File: src/rtl/dut_or_pkg.sv
// Shared constants for the bit-wide OR peripheral.
// Address map and FIFO depths used by the top and its testbench.
package dut_or_pkg;

    localparam logic [2:0] ADDR_A_STATUS = 3'd0;
    localparam logic [2:0] ADDR_B_STATUS = 3'd1;
    localparam logic [2:0] ADDR_Y_STATUS = 3'd2;
    localparam logic [2:0] ADDR_Y_DATA   = 3'd3;
    localparam logic [2:0] ADDR_A_DATA   = 3'd4;
    localparam logic [2:0] ADDR_B_DATA   = 3'd5;

    localparam int A_DEPTH = 2;
    localparam int B_DEPTH = 2;
    localparam int Y_DEPTH = 1;

endpackage

File: src/rtl/dut_or_fifo_unit_fifo.sv
// Single-bit circular FIFO with occupancy-based full/empty.
// Pushes to a full FIFO and pops from an empty one are ignored.
module bit_fifo #(
    parameter int DEPTH = 2
) (
    input  logic clk,
    input  logic rst_n,
    input  logic enq,
    input  logic deq,
    input  logic din,
    output logic dout,
    output logic full,
    output logic empty
);

    localparam int PW = (DEPTH > 1) ? $clog2(DEPTH) : 1;
    localparam int CW = $clog2(DEPTH + 1);

    logic [DEPTH-1:0] mem;
    logic [PW-1:0]    wr_ptr;
    logic [PW-1:0]    rd_ptr;
    logic [CW-1:0]    count;
    logic             push;
    logic             pop;

    function automatic logic [PW-1:0] next_ptr(input logic [PW-1:0] p);
        return (p == PW'(DEPTH - 1)) ? '0 : p + 1'b1;
    endfunction

    // Full/empty use the pre-edge count, so a same-cycle pop never frees room
    assign push  = enq && !full;
    assign pop   = deq && !empty;
    assign full  = (count == CW'(DEPTH));
    assign empty = (count == '0);
    assign dout  = mem[rd_ptr];

    always_ff @(posedge clk or negedge rst_n) begin
        if (!rst_n) begin
            mem    <= '0;
            wr_ptr <= '0;
            rd_ptr <= '0;
            count  <= '0;
        end else begin
            if (push) begin
                mem[wr_ptr] <= din;
                wr_ptr      <= next_ptr(wr_ptr);
            end
            if (pop) begin
                rd_ptr <= next_ptr(rd_ptr);
            end
            count <= count + CW'(push) - CW'(pop);
        end
    end

endmodule

File: src/rtl/dut_or_fifo_unit.sv
// Memory-mapped OR unit: operands pushed into A/B, results popped from Y.
// Top holds address decode, compute enable and the read multiplexer.
module dut_or_fifo_unit
    import dut_or_pkg::*;
(
    input  logic       CLK,
    input  logic       RST_N,
    input  logic [2:0] write_address,
    input  logic       write_data,
    input  logic       write_en,
    output logic       write_rdy,
    input  logic [2:0] read_address,
    input  logic       read_en,
    output logic       read_data,
    output logic       read_rdy
);

    logic a_enq, b_enq, y_deq, fire;
    logic a_dout, b_dout, y_dout;
    logic a_full, b_full, y_full;
    logic a_empty, b_empty, y_empty;

    assign write_rdy = 1'b1;
    assign read_rdy  = 1'b1;

    assign a_enq = write_en && (write_address == ADDR_A_DATA);
    assign b_enq = write_en && (write_address == ADDR_B_DATA);
    assign y_deq = read_en && (read_address == ADDR_Y_DATA);

    // Y has no bypass, so a result can only land when Y is already empty
    assign fire = !a_empty && !b_empty && y_empty;

    bit_fifo #(.DEPTH(A_DEPTH)) u_fifo_a (
        .clk   (CLK),
        .rst_n (RST_N),
        .enq   (a_enq),
        .deq   (fire),
        .din   (write_data),
        .dout  (a_dout),
        .full  (a_full),
        .empty (a_empty)
    );

    bit_fifo #(.DEPTH(B_DEPTH)) u_fifo_b (
        .clk   (CLK),
        .rst_n (RST_N),
        .enq   (b_enq),
        .deq   (fire),
        .din   (write_data),
        .dout  (b_dout),
        .full  (b_full),
        .empty (b_empty)
    );

    bit_fifo #(.DEPTH(Y_DEPTH)) u_fifo_y (
        .clk   (CLK),
        .rst_n (RST_N),
        .enq   (fire),
        .deq   (y_deq),
        .din   (a_dout | b_dout),
        .dout  (y_dout),
        .full  (y_full),
        .empty (y_empty)
    );

    always_comb begin
        read_data = 1'b0;
        unique case (1'b1)
            (read_address == ADDR_A_STATUS): read_data = !a_full;
            (read_address == ADDR_B_STATUS): read_data = !b_full;
            (read_address == ADDR_Y_STATUS): read_data = !y_empty;
            (read_address == ADDR_Y_DATA):   read_data = !y_empty && y_dout;
            default:                         read_data = 1'b0;
        endcase
    end

endmodule

File: config.mk
export PLATFORM = ihp-sg13g2
export DESIGN_NAME = dut_or_fifo_unit
export DESIGN_NICKNAME = d
export VERILOG_FILES = /design/src/rtl/dut_or_pkg.sv /design/src/rtl/dut_or_fifo_unit_fifo.sv /design/src/rtl/dut_or_fifo_unit.sv
export SDC_FILE = /design/constraint.sdc
export NUM_CORES = 1
export LEC_CHECK = 0
export BUFFER_PORTS_ARGS = -buffer_cell sg13g2_buf_4
export CAP_MARGIN = 20
export CORE_AREA = 18 18 82 85
export DETAILED_ROUTE_END_ITERATION = 6
export DIE_AREA = 0 0 100 103
export PLACE_DENSITY = 0.55
export RECOVER_POWER = 100
export SLEW_MARGIN = 40
export SYNTH_ARGS = -nofsm -noshare
export SYNTH_HDL_FRONTEND = slang
export SYNTH_HIERARCHICAL = 1
export SYNTH_SLANG_ARGS = --single-unit
export TNS_END_PERCENT = 1
File: constraint.sdc
create_clock -name CLK -period 1.4 [get_ports CLK]
set_input_delay 0.07 -clock CLK [delete_from_list [all_inputs] [get_ports CLK]]
set_output_delay 0.07 -clock CLK [all_outputs]
set_load 0.02 [all_outputs]
==> results of run 1 <==
metal layers:
metal	vias to the layer above	part of all wire, %	GRT usage, %
Metal2	236	54	7.42
Metal3	0	46	5.30
Metal4	0	0	0
Metal5	-	0	0
Metal1	317	-	-
worst max path at each step:
stage / end / cells after the start
global route: u_fifo_a/count[1]$_DFF_PN0_ / 6
detailed placement: u_fifo_a/count[1]$_DFF_PN0_ / 6
finish: u_fifo_a/count[1]$_DFF_PN0_ / 6
global placement: u_fifo_b/count[1]$_DFF_PN0_ / 6
floorplan: u_fifo_a/count[1]$_DFF_PN0_ / 5
CTS: u_fifo_a/count[1]$_DFF_PN0_ / 6
kinds of logic after synthesis:
family,count (synthesis)
simple gates,36
buf+inv,7
compound gates,11
flops,14
mux,8
xor+xnor,4
other cells,1
synthesized netlist by cell type:
| master | number | area, um^2 |
|---|---|---|
| xnor2_1 | 4 | 58.1 |
| or2_1 | 1 | 9.07 |
| a21oi_1 | 6 | 54.4 |
| and3_1 | 1 | 12.7 |
| dfrbpq_1 | 14 | 686 |
| nand2_1 | 3 | 21.8 |
| mux2_1 | 8 | 145 |
| and2_1 | 2 | 18.1 |
| nand3_1 | 5 | 45.4 |
| tiehi | 1 | 7.26 |
| o21ai_1 | 5 | 45.4 |
| nand3b_1 | 4 | 50.8 |
| inv_1 | 5 | 27.2 |
| nor3_1 | 3 | 27.2 |
| nand2b_2 | 3 | 43.5 |
| buf_1 | 2 | 14.5 |
| nand2b_1 | 6 | 54.4 |
| nor3_2 | 1 | 16.3 |
| nor2b_1 | 3 | 27.2 |
| nor2_1 | 4 | 29.0 |
cell type report:
class	count	share of cell area, %
flip-flops and latches	14	43.0
multi-input cells	59	40.9
repair buffers	16	11.8
clock buffers	3	1.70
inverters	5	1.70
tie cells	2	0.909
cell usage in the layout (no fill, tap or decap):
| cell type | n |
|---|---|
| and2_1 | 2 |
| or2_1 | 1 |
| nand2b_1 | 7 |
| nand3b_1 | 4 |
| nor3_1 | 3 |
| and3_1 | 1 |
| o21ai_1 | 5 |
| inv_1 | 5 |
| buf_1 | 6 |
| nand2b_2 | 2 |
| nor3_2 | 1 |
| xnor2_1 | 4 |
| dlygate4sd2_1 | 1 |
| mux2_1 | 8 |
| nor2b_1 | 3 |
| buf_4 | 9 |
| dfrbpq_1 | 14 |
| tiehi | 2 |
| a21oi_1 | 6 |
| nand3_1 | 5 |
| nor2_1 | 4 |
| buf_2 | 3 |
| nand2_1 | 3 |
through the flow:
stage,hold WS [ns],area (um^2),util [%]
final,0.0977,1600,39.2
after global placement,0.273,1580,38.9
after CTS,0.0884,1610,39.5
after detailed placement,0.275,1580,38.9
after floorplan,0.167,1400,-
after global routing,0.0734,1600,39.2
flip-flops by register name, summed over array words and instances, names as in the netlist, 2 cells and up:
name,flops
u_fifo_b/mem,2
u_fifo_a/mem,2
u_fifo_a/count,2
u_fifo_b/count,2
where the power goes:
group	total [uW]	internal (uW)	switching [uW]
Sequential	909	803	106
Combinational	358	223	135
Clock	114	43.0	70.6
==> metrics.csv, run 1 <==
stage,metric,value,unit
setup_path,slowest_delay,0.33,ns
timing,hold_violations,0,
yosys,yosys_warnings,6,
die,rows,17,
cells_and_area,count_of_placed_standard_cells_in_the_final_layout_fillers_left_out,99,
hold_path,whs_endpoint,u_fifo_b/mem[0]$_DFFE_PN0P_,
detailed_routing,drt_wl_total,2050,um
die,coreArea,4070,um^2
timing,slew_headroom,82.4,%
setup_path,worst_setup_path_startpoint,u_fifo_a/count[1]$_DFF_PN0_,
timing,timing_worst_slew_pin_value,0.441,ns
placement,numPlacedInstances,96,
clocking,ctsResizeCount,0,
yosys,synth_sequential_area_ratio,49.2,%
detailed_routing,metal3WireLength,938,um
detailed_routing,routed-via-count,553,
clocking,cts_inserted_buffers,3,
pwr,max_ir_drop_vdd,7.33,mV
global_routing,grt_remaining_overflow,0,
timing,pins_over_their_fanout_limit,0,
pwr,leakagePower,0.159,uW
setup_path,beginning_of_the_worst_register_to_register_path,u_fifo_a/count[1]$_DFF_PN0_,
cells_and_area,num-nets-final,112,
pwr,power.total,1380,uW
setup_path,critPathLaunchType,register,
timing,skew,0.000389,ns
die,initial_core_util,34.2,%
cells_and_area,syn2layout_area_growth,14.6,%
timing,fin_crit_sh,85.5,%
yosys,synth-xor-area-share,4.17,%
cells_and_area,fillCellCount,271,
setup_path,cp_num_buf_inv,1,
die,pin_count,14,
timing,postLayoutSetupSlackWorst,0.203,ns
cells_and_area,sequential_cell_area,686,um^2
cells_and_area,multi_input_area,653,um^2
clocking,clock_tree.htree_level_count,1,
detailed_routing,detail-route-antenna-nets,0,
yosys,synth-simple-area-share,25.5,%
placement,portBuffers,11,
setup_path,rr_worst_depth,6,
die,floorplan.tapcells,0,
clocking,cts.reportedPaths.clkPinSlew,0.07,ns
hold_path,holdCritPathClass,input port to register,
yosys,synth.mux.area_fraction,10.4,%
yosys,syn-instance-count,81,
yosys,synth-compound-area-share,7.16,%
cells_and_area,final_layout_size_suffix_gt1_share,15.2,%
clocking,postCtsSetupBuffers,0,
timing,report.final.slew_viol_count,0,
yosys,synth_comb_area_leader,simple AND/OR/NAND/NOR gates,
detailed_routing,metal4WireLength,0,um
detailed_routing,drt_first_pass_iters,2,
detailed_routing,detailedRoute.firstIterationViolations,13,
yosys,mappedNetlistArea,1390,um^2
pwr,power_density,865,nW/um^2
setup_path,critical_path_arrival,1.25,ns
clocking,cts_tree,done,
setup_path,critical-path-slowest-cell,nor3_1,
placement,half_perimeter_wire_length_of_the_detailed_placement_result,1700,um
yosys,synthesis_stage_register_bit_count,14,
setup_path,largest_driver_fanout_on_the_critical_path,7,
timing,max_freq,836,MHz
global_routing,number_of_antenna_violations_at_the_first_check_in_global_routing,0,
setup_path,cp_data_required_time,1.45,ns
die,chipHeight,103,um
yosys,postSynthAreaPerCell,17.2,um^2
run,max-cap-violations,0,
clocking,cts.path.max_buffers,2,
global_routing,grt_first_pass_wirelength,3520,um
global_routing,track_usage,3.14,%
setup_path,critical_path.reg2reg.endpoint,u_fifo_a/count[1]$_DFF_PN0_,
global_routing,grt_max_degree,9,
clocking,root_buffer,buf_2,
setup_path,worst-r2r-setup-slack,0.20,ns
timing,final_period_minus_worst_setup_slack,1.20,ns
detailed_routing,wl_metal2,1110,um
setup_path,crit_path_cell_trace,nor2_1 -> nor3_1 -> buf_1 -> nand2b_1 -> nand3_1 -> nand2b_1,
detailed_routing,drc_errors,0,
clocking,clk_latency,0.17,ns
clocking,cts.hold.buffers_added,0,
global_routing,first_global_vias,597,
hold_path,min-delay-start,write_data,
clocking,clkSinkCount,14,
placement,place_ws,0.220,ns
die,die_area,10300,um^2
placement,gp_congestion,0.486,
timing,rsz0062_at_grt,no,
yosys,synth_cell_type_count,20,
timing,setup_total_negative_slack,0,ns
run_status,status,"complete, no violations",
setup_path,cell_repeated_most_along_the_worst_path,nand2b_1,
cells_and_area,antenna_cells_inserted,0,
detailed_routing,post_dr_wirelength_cell,20.7,um
setup_path,category_of_the_worst_setup_path_capture_point,register,
setup_path,critical_path.top_delay_family,simple AND/OR/NAND/NOR gates,
detailed_routing,avgViaCountPerCell,5.59,
setup_path,critPathKind,register to register,
timing,setup_viol,0,
die,die_width,100,um
hold_path,hold_depth,2,
No activity file was read; power rests on OpenSTA's default activity.
==> run 2: changes to the inputs <==
--- a/config.mk
+++ b/config.mk
@@ -5,13 +5,14 @@
 export SDC_FILE = /design/constraint.sdc
 export NUM_CORES = 1
 export LEC_CHECK = 0
+export ABC_AREA = 1
 export BUFFER_PORTS_ARGS = -buffer_cell sg13g2_buf_4
 export CAP_MARGIN = 20
-export CORE_AREA = 18 18 82 85
+export CORE_AREA = 18 18 86 89
 export DETAILED_ROUTE_END_ITERATION = 6
-export DIE_AREA = 0 0 100 103
-export PLACE_DENSITY = 0.55
+export DIE_AREA = 0 0 104 107
 export RECOVER_POWER = 100
+export REMOVE_ABC_BUFFERS = 1
 export SLEW_MARGIN = 40
 export SYNTH_ARGS = -nofsm -noshare
 export SYNTH_HDL_FRONTEND = slang
==> run 2 against run 1 <==
Net effect:
- wire length is 21% higher
- critical path type unchanged
- synthesized area is 14% higher
- largest power group unchanged
- power is 15% higher
- highest routed layer is now Metal4
- largest cell class is now multi-input gates
==> metrics.csv, run 2 <==
stage,metric,value,unit
yosys,netlist.area_leader.share,43.2,%
yosys,synthesis_stage_register_bit_count,14,
timing,final_period_minus_worst_setup_slack,1.24,ns
cells_and_area,final_core_utilization,37.7,%
die,coreArea,4600,um^2
global_routing,track_usage,3.24,%
detailed_routing,drc_errors,0,
clocking,clock_tree.htree_level_count,1,
clocking,cts_inserted_buffers,3,
yosys,yosysMostFrequentCell,nand2_1,
global_routing,grt_remaining_overflow,0,
global_routing,grt_max_degree,9,
detailed_routing,drt_first_pass_iters,4,
setup_path,largest_driver_fanout_on_the_critical_path,6,
yosys,synth_cell_type_count,22,
placement,half_perimeter_wire_length_of_the_detailed_placement_result,2070,um
global_routing,number_of_antenna_violations_at_the_first_check_in_global_routing,0,
timing,timing_worst_slew_pin_value,0.252,ns
clocking,cts_tree,done,
cells_and_area,layout_commonest_cell,nand2_1,
yosys,ys_top_cells_by_area,"dfrbpq_1 43%, nand2_1 12%, nand2_2 9.6%, o21ai_1 4.0%, inv_1 3.8%",
cells_and_area,antenna_cells_inserted,0,
setup_path,cell_repeated_most_along_the_worst_path,nand2_1,
clocking,ctsResizeCount,0,
setup_path,cp_data_required_time,1.47,ns
clocking,postCtsSetupBuffers,0,
detailed_routing,drt_wl_total,2470,um
global_routing,grt_first_pass_wirelength,4060,um
setup_path,slowest_delay,0.27,ns
detailed_routing,detail-route-antenna-nets,0,
setup_path,worst-r2r-setup-slack,0.16,ns
yosys,mappedNetlistArea,1590,um^2
hold_path,holdCritPathClass,input port to register,
cells_and_area,num-nets-final,140,
run,max-cap-violations,0,
timing,setup_viol,0,
yosys,synthDominantAreaCellType,dfrbpq_1,
run_status,status,"complete, no violations",
timing,pins_over_their_fanout_limit,0,
die,chipHeight,107,um
cells_and_area,most-common-layout-cells,"29 x nand2_1, 14 x dfrbpq_1, 13 x inv_1",
pwr,leakagePower,0.186,uW
clocking,root_buffer,buf_2,
detailed_routing,post_dr_wirelength_cell,19.4,um
setup_path,critical_path.top_delay_family,simple AND/OR/NAND/NOR gates,
pwr,power.total,1590,uW
die,die_area,11100,um^2
timing,slew_headroom,89.9,%
detailed_routing,avgViaCountPerCell,5.77,
die,die_width,104,um
global_routing,first_global_vias,719,
yosys,commonest_cells_in_the_netlist,"27 x nand2_1, 14 x dfrbpq_1, 14 x nand2_2",
setup_path,cp_num_buf_inv,1,
yosys,dominantRegCellSynth,dfrbpq_1,
clocking,clkSinkCount,14,
pwr,power_density,915,nW/um^2
clocking,cts.path.max_buffers,2,
cells_and_area,fillCellCount,307,
clocking,clk_latency,0.17,ns
timing,report.final.slew_viol_count,0,
detailed_routing,detailedRoute.firstIterationViolations,29,
setup_path,critical-path-slowest-cell,dfrbpq_1,
detailed_routing,routed-via-count,733,
cells_and_area,syn2layout_area_growth,9.26,%
timing,max_freq,805,MHz
timing,fin_crit_sh,88.7,%
clocking,cts.hold.buffers_added,0,
die,pin_count,14,
timing,setup_total_negative_slack,0,ns
yosys,yosys_warnings,6,
timing,hold_violations,0,
setup_path,critPathLaunchType,register,
setup_path,category_of_the_worst_setup_path_capture_point,register,
setup_path,critPathKind,register to register,
timing,rsz0062_at_grt,no,
placement,gp_congestion,0.457,
yosys,synth_sequential_area_ratio,43.2,%
cells_and_area,final_layout_size_suffix_gt1_share,24.4,%
die,initial_core_util,34.5,%
setup_path,crit_path_cell_trace,nor2_2 -> nor3_1 -> buf_1 -> nand4_1 -> nor2b_1 -> nand2_1 -> nand2_1,
setup_path,critical_path_arrival,1.32,ns
pwr,max_ir_drop_vdd,30.9,mV
die,rows,18,
clocking,cts.reportedPaths.clkPinSlew,0.08,ns
die,floorplan.tapcells,0,
timing,skew,0.00374,ns
yosys,syn-instance-count,112,
placement,portBuffers,11,
yosys,postSynthAreaPerCell,14.2,um^2
-- run 2: cell types whose count changed in the layout (fill, tap and decap cells not counted), moves of 6 or more --
cell and change:
nand2_1 +26, nand2_2 +12, inv_1 +8, mux2_1 -6
-- run 2: final timing paths --
kind / start / endpoint / cells after the start
min in group asynchronous: RST_N / u_fifo_y/mem$_DFFE_PN0P_ / 1
worst max-delay path: u_fifo_a/count[1]$_DFF_PN0_ / u_fifo_b/count[1]$_DFF_PN0_ / 7
worst max register to register: u_fifo_a/count[1]$_DFF_PN0_ / u_fifo_b/count[1]$_DFF_PN0_ / 7
worst min register to register: u_fifo_a/mem[1]$_DFFE_PN0P_ / u_fifo_a/mem[1]$_DFFE_PN0P_ / 2
max in group asynchronous: RST_N / u_fifo_a/mem[1]$_DFFE_PN0P_ / 2
worst min-delay path: write_data / u_fifo_b/mem[0]$_DFFE_PN0P_ / 3
-- run 2: worst min-delay path, delay by kind of cell --
kind	cells	cell delay [ns]
AO/OA/AOI/OAI	1	0.06
buffers and inverters	2	0.10
-- run 2: final cells by class --
type / instances / area [um^2] / share of cell area, %
Timing Repair Buffer: 13 / 160 / 9.20
Multi-Input combinational cell: 80 / 755 / 43.5
Tie cell: 2 / 14.5 / 0.837
Clock buffer: 3 / 27.2 / 1.57
Sequential cell: 14 / 686 / 39.5
Inverter: 15 / 92.5 / 5.33
-- run 2: cells by family after synthesis --
family | synth area share, %
XOR/XNOR | 3.66
AO/OA/AOI/OAI | 8.11
multiplexers | 2.29
AND/OR/NAND/NOR | 34.9
flip-flops | 43.2
buffers and inverters | 7.43
other | 0.457
-- run 2: power breakdown --
group          total [uW]  switching, uW  internal [uW]
registers             927            107            820
logic                 537            283            254
clock network         123           79.2           43.3
total                1590            469           1120
-- run 2: through the flow --
stage	setup slack, ns	cell area [um^2]	std cells	hold slack [ns]
2_1_floorplan	0.202	1580	111	0.167
3_3_place_gp	0.237	1750	124	0.272
3_5_place_dp	0.164	1750	124	0.278
4_1_cts	0.138	1780	127	0.0704
5_1_grt	0.0131	1730	127	0.0672
6_report	0.158	1730	127	0.0782
-- run 2: routing by layer --
metal | wire (um) | up-vias | GRT usage, %
Metal1 | - | 388 | -
Metal4 | 71 | 0 | 0
Metal3 | 1120 | 14 | 5.00
Metal5 | 0 | - | 0
Metal2 | 1280 | 331 | 8.47
==> run 3: changes to the inputs <==
--- a/config.mk
+++ b/config.mk
@@ -6,7 +6,7 @@
 export NUM_CORES = 1
 export LEC_CHECK = 0
 export ABC_AREA = 1
-export BUFFER_PORTS_ARGS = -buffer_cell sg13g2_buf_4
+export BUFFER_PORTS_ARGS = -buffer_cell sg13g2_buf_2
 export CAP_MARGIN = 20
 export CORE_AREA = 18 18 86 89
 export DETAILED_ROUTE_END_ITERATION = 6
==> constraint.sdc (replaced) <==
create_clock -name CLK -period 1.3 [get_ports CLK]
set_input_delay 0.065 -clock CLK [delete_from_list [all_inputs] [get_ports CLK]]
set_output_delay 0.065 -clock CLK [all_outputs]
set_load 0.02 [all_outputs]
==> run 3 against run 2 <==
Net effect:
- via count decreased by 0.68%
- sequential share of layout area increased by 0.29 points
- clock power increased by 8%
- worst hold slack improved by 0.0048 ns
- utilization decreased by 0.28 points
- flip-flop and latch count unchanged
- first-iteration DRC count increased by 38%
- non-clock buffer count increased by 5
- largest power group unchanged
==> metrics.csv, run 3 (synthesis gave the netlist of run 2 again) <==
stage,metric,value,unit
placement,gp_congestion,0.457,
clocking,cts_tree,done,
cells_and_area,antenna_cells_inserted,0,
cells_and_area,layout_commonest_cell,nand2_1,
die,pin_count,14,
detailed_routing,detailedRoute.firstIterationViolations,40,
clocking,cts.reportedPaths.clkPinSlew,0.08,ns
cells_and_area,final_core_utilization,37.4,%
setup_path,largest_driver_fanout_on_the_critical_path,6,
detailed_routing,post_dr_wirelength_cell,18.4,um
global_routing,grt_max_degree,9,
die,rows,18,
cells_and_area,final_layout_size_suffix_gt1_share,23.5,%
global_routing,first_global_vias,788,
clocking,cts_inserted_buffers,3,
cells_and_area,num-nets-final,145,
timing,slew_headroom,91.5,%
cells_and_area,count_of_placed_standard_cells_in_the_final_layout_fillers_left_out,132,
detailed_routing,drc_errors,0,
detailed_routing,avgViaCountPerCell,5.52,
timing,setup_viol,0,
placement,portBuffers,11,
detailed_routing,routed-via-count,728,
die,initial_core_util,34.5,%
clocking,clock_tree.htree_level_count,1,
timing,pins_over_their_fanout_limit,0,
cells_and_area,syn2layout_area_growth,8.46,%
clocking,clkSinkCount,14,
setup_path,cp_data_required_time,1.37,ns
placement,half_perimeter_wire_length_of_the_detailed_placement_result,2050,um
timing,max_freq,887,MHz
die,die_width,104,um
clocking,clk_latency,0.18,ns
cells_and_area,most-common-layout-cells,"29 x nand2_1, 14 x dfrbpq_1, 13 x inv_1",
die,chipHeight,107,um
setup_path,critical_path_arrival,1.20,ns
timing,setup_total_negative_slack,0,ns
setup_path,category_of_the_worst_setup_path_capture_point,register,
timing,fin_crit_sh,86.7,%
clocking,cts.path.max_buffers,2,
run_status,status,"complete, no violations",
timing,report.final.slew_viol_count,0,
pwr,power_density,1000,nW/um^2
timing,rsz0062_at_grt,no,
detailed_routing,drt_wl_total,2420,um
pwr,max_ir_drop_vdd,10.9,mV
setup_path,critPathLaunchType,register,
pwr,leakagePower,0.185,uW
die,floorplan.tapcells,0,
global_routing,grt_remaining_overflow,0,
die,coreArea,4600,um^2
detailed_routing,detail-route-antenna-nets,0,
pwr,power.total,1730,uW
run,max-cap-violations,0,
timing,timing_worst_slew_pin_value,0.212,ns
timing,final.hold.worst_slack,0.0830,ns
setup_path,critPathKind,register to register,
hold_path,holdCritPathClass,input port to register,
timing,skew,0.00692,ns
clocking,ctsResizeCount,0,
timing,hold_violations,0,
die,die_area,11100,um^2
global_routing,track_usage,3.36,%
global_routing,grt_first_pass_wirelength,4250,um
clocking,cts.hold.buffers_added,0,
detailed_routing,drt_first_pass_iters,4,
clocking,root_buffer,buf_2,
global_routing,number_of_antenna_violations_at_the_first_check_in_global_routing,0,
clocking,postCtsSetupBuffers,0,
timing,final_period_minus_worst_setup_slack,1.13,ns
placement,numPlacedInstances,129,
-- run 3: cell type report --
type                            count  area, um^2
Fill cell                         313        2880
Clock buffer                        3        27.2
Tie cell                            2        14.5
Multi-Input combinational cell     80         755
Sequential cell                    14         686
Inverter                           15        92.5
Timing Repair Buffer               18         147
-- run 3: per-layer routing --
metal   GRT usage [%]  wire length, um  vias up
Metal5              0                0        -
Metal4              0               18        0
Metal3           5.56             1110        8
Metal2           8.28             1300      320
Metal1              -                -      400
-- run 3: critical path, cell delays in order (launching register included) --
cell and delay [ns]:
dfrbpq_1 0.21, nor2_1 0.07, nor3_1 0.13, buf_1 0.16
nor2b_2 0.18, nand2_2 0.10, a21oi_1 0.09, nand2_1 0.06
nand2_1 0.03
-- run 3: final timing paths --
kind / startpoint / endpoint / slack (ns) / cells after the start
max in group asynchronous: RST_N / u_fifo_b/wr_ptr$_DFFE_PN0P_ / 0.81 / 2
max reg2reg: u_fifo_a/count[1]$_DFF_PN0_ / u_fifo_a/count[1]$_DFF_PN0_ / 0.17 / 8
min: write_data / u_fifo_a/mem[1]$_DFFE_PN0P_ / 0.08 / 3
max: u_fifo_a/count[1]$_DFF_PN0_ / u_fifo_a/count[1]$_DFF_PN0_ / 0.17 / 8
min in group asynchronous: RST_N / u_fifo_y/full$_DFF_PN0_ / 0.21 / 1
min reg2reg: u_fifo_b/mem[1]$_DFFE_PN0P_ / u_fifo_b/mem[1]$_DFFE_PN0P_ / 0.30 / 2
-- run 3: per-stage QoR --
stage / instance area (um^2) / worst slack (ns)
finish: 1720 / 0.173
detailed placement: 1730 / 0.207
global route: 1720 / 0.0477
floorplan: 1580 / 0.102
CTS: 1760 / 0.177
global placement: 1730 / 0.253
-- run 3: power by group --
group	internal, uW	switching, uW
Sequential	883	75.4
Combinational	293	345
Clock	46.6	86.0
Total	1220	506
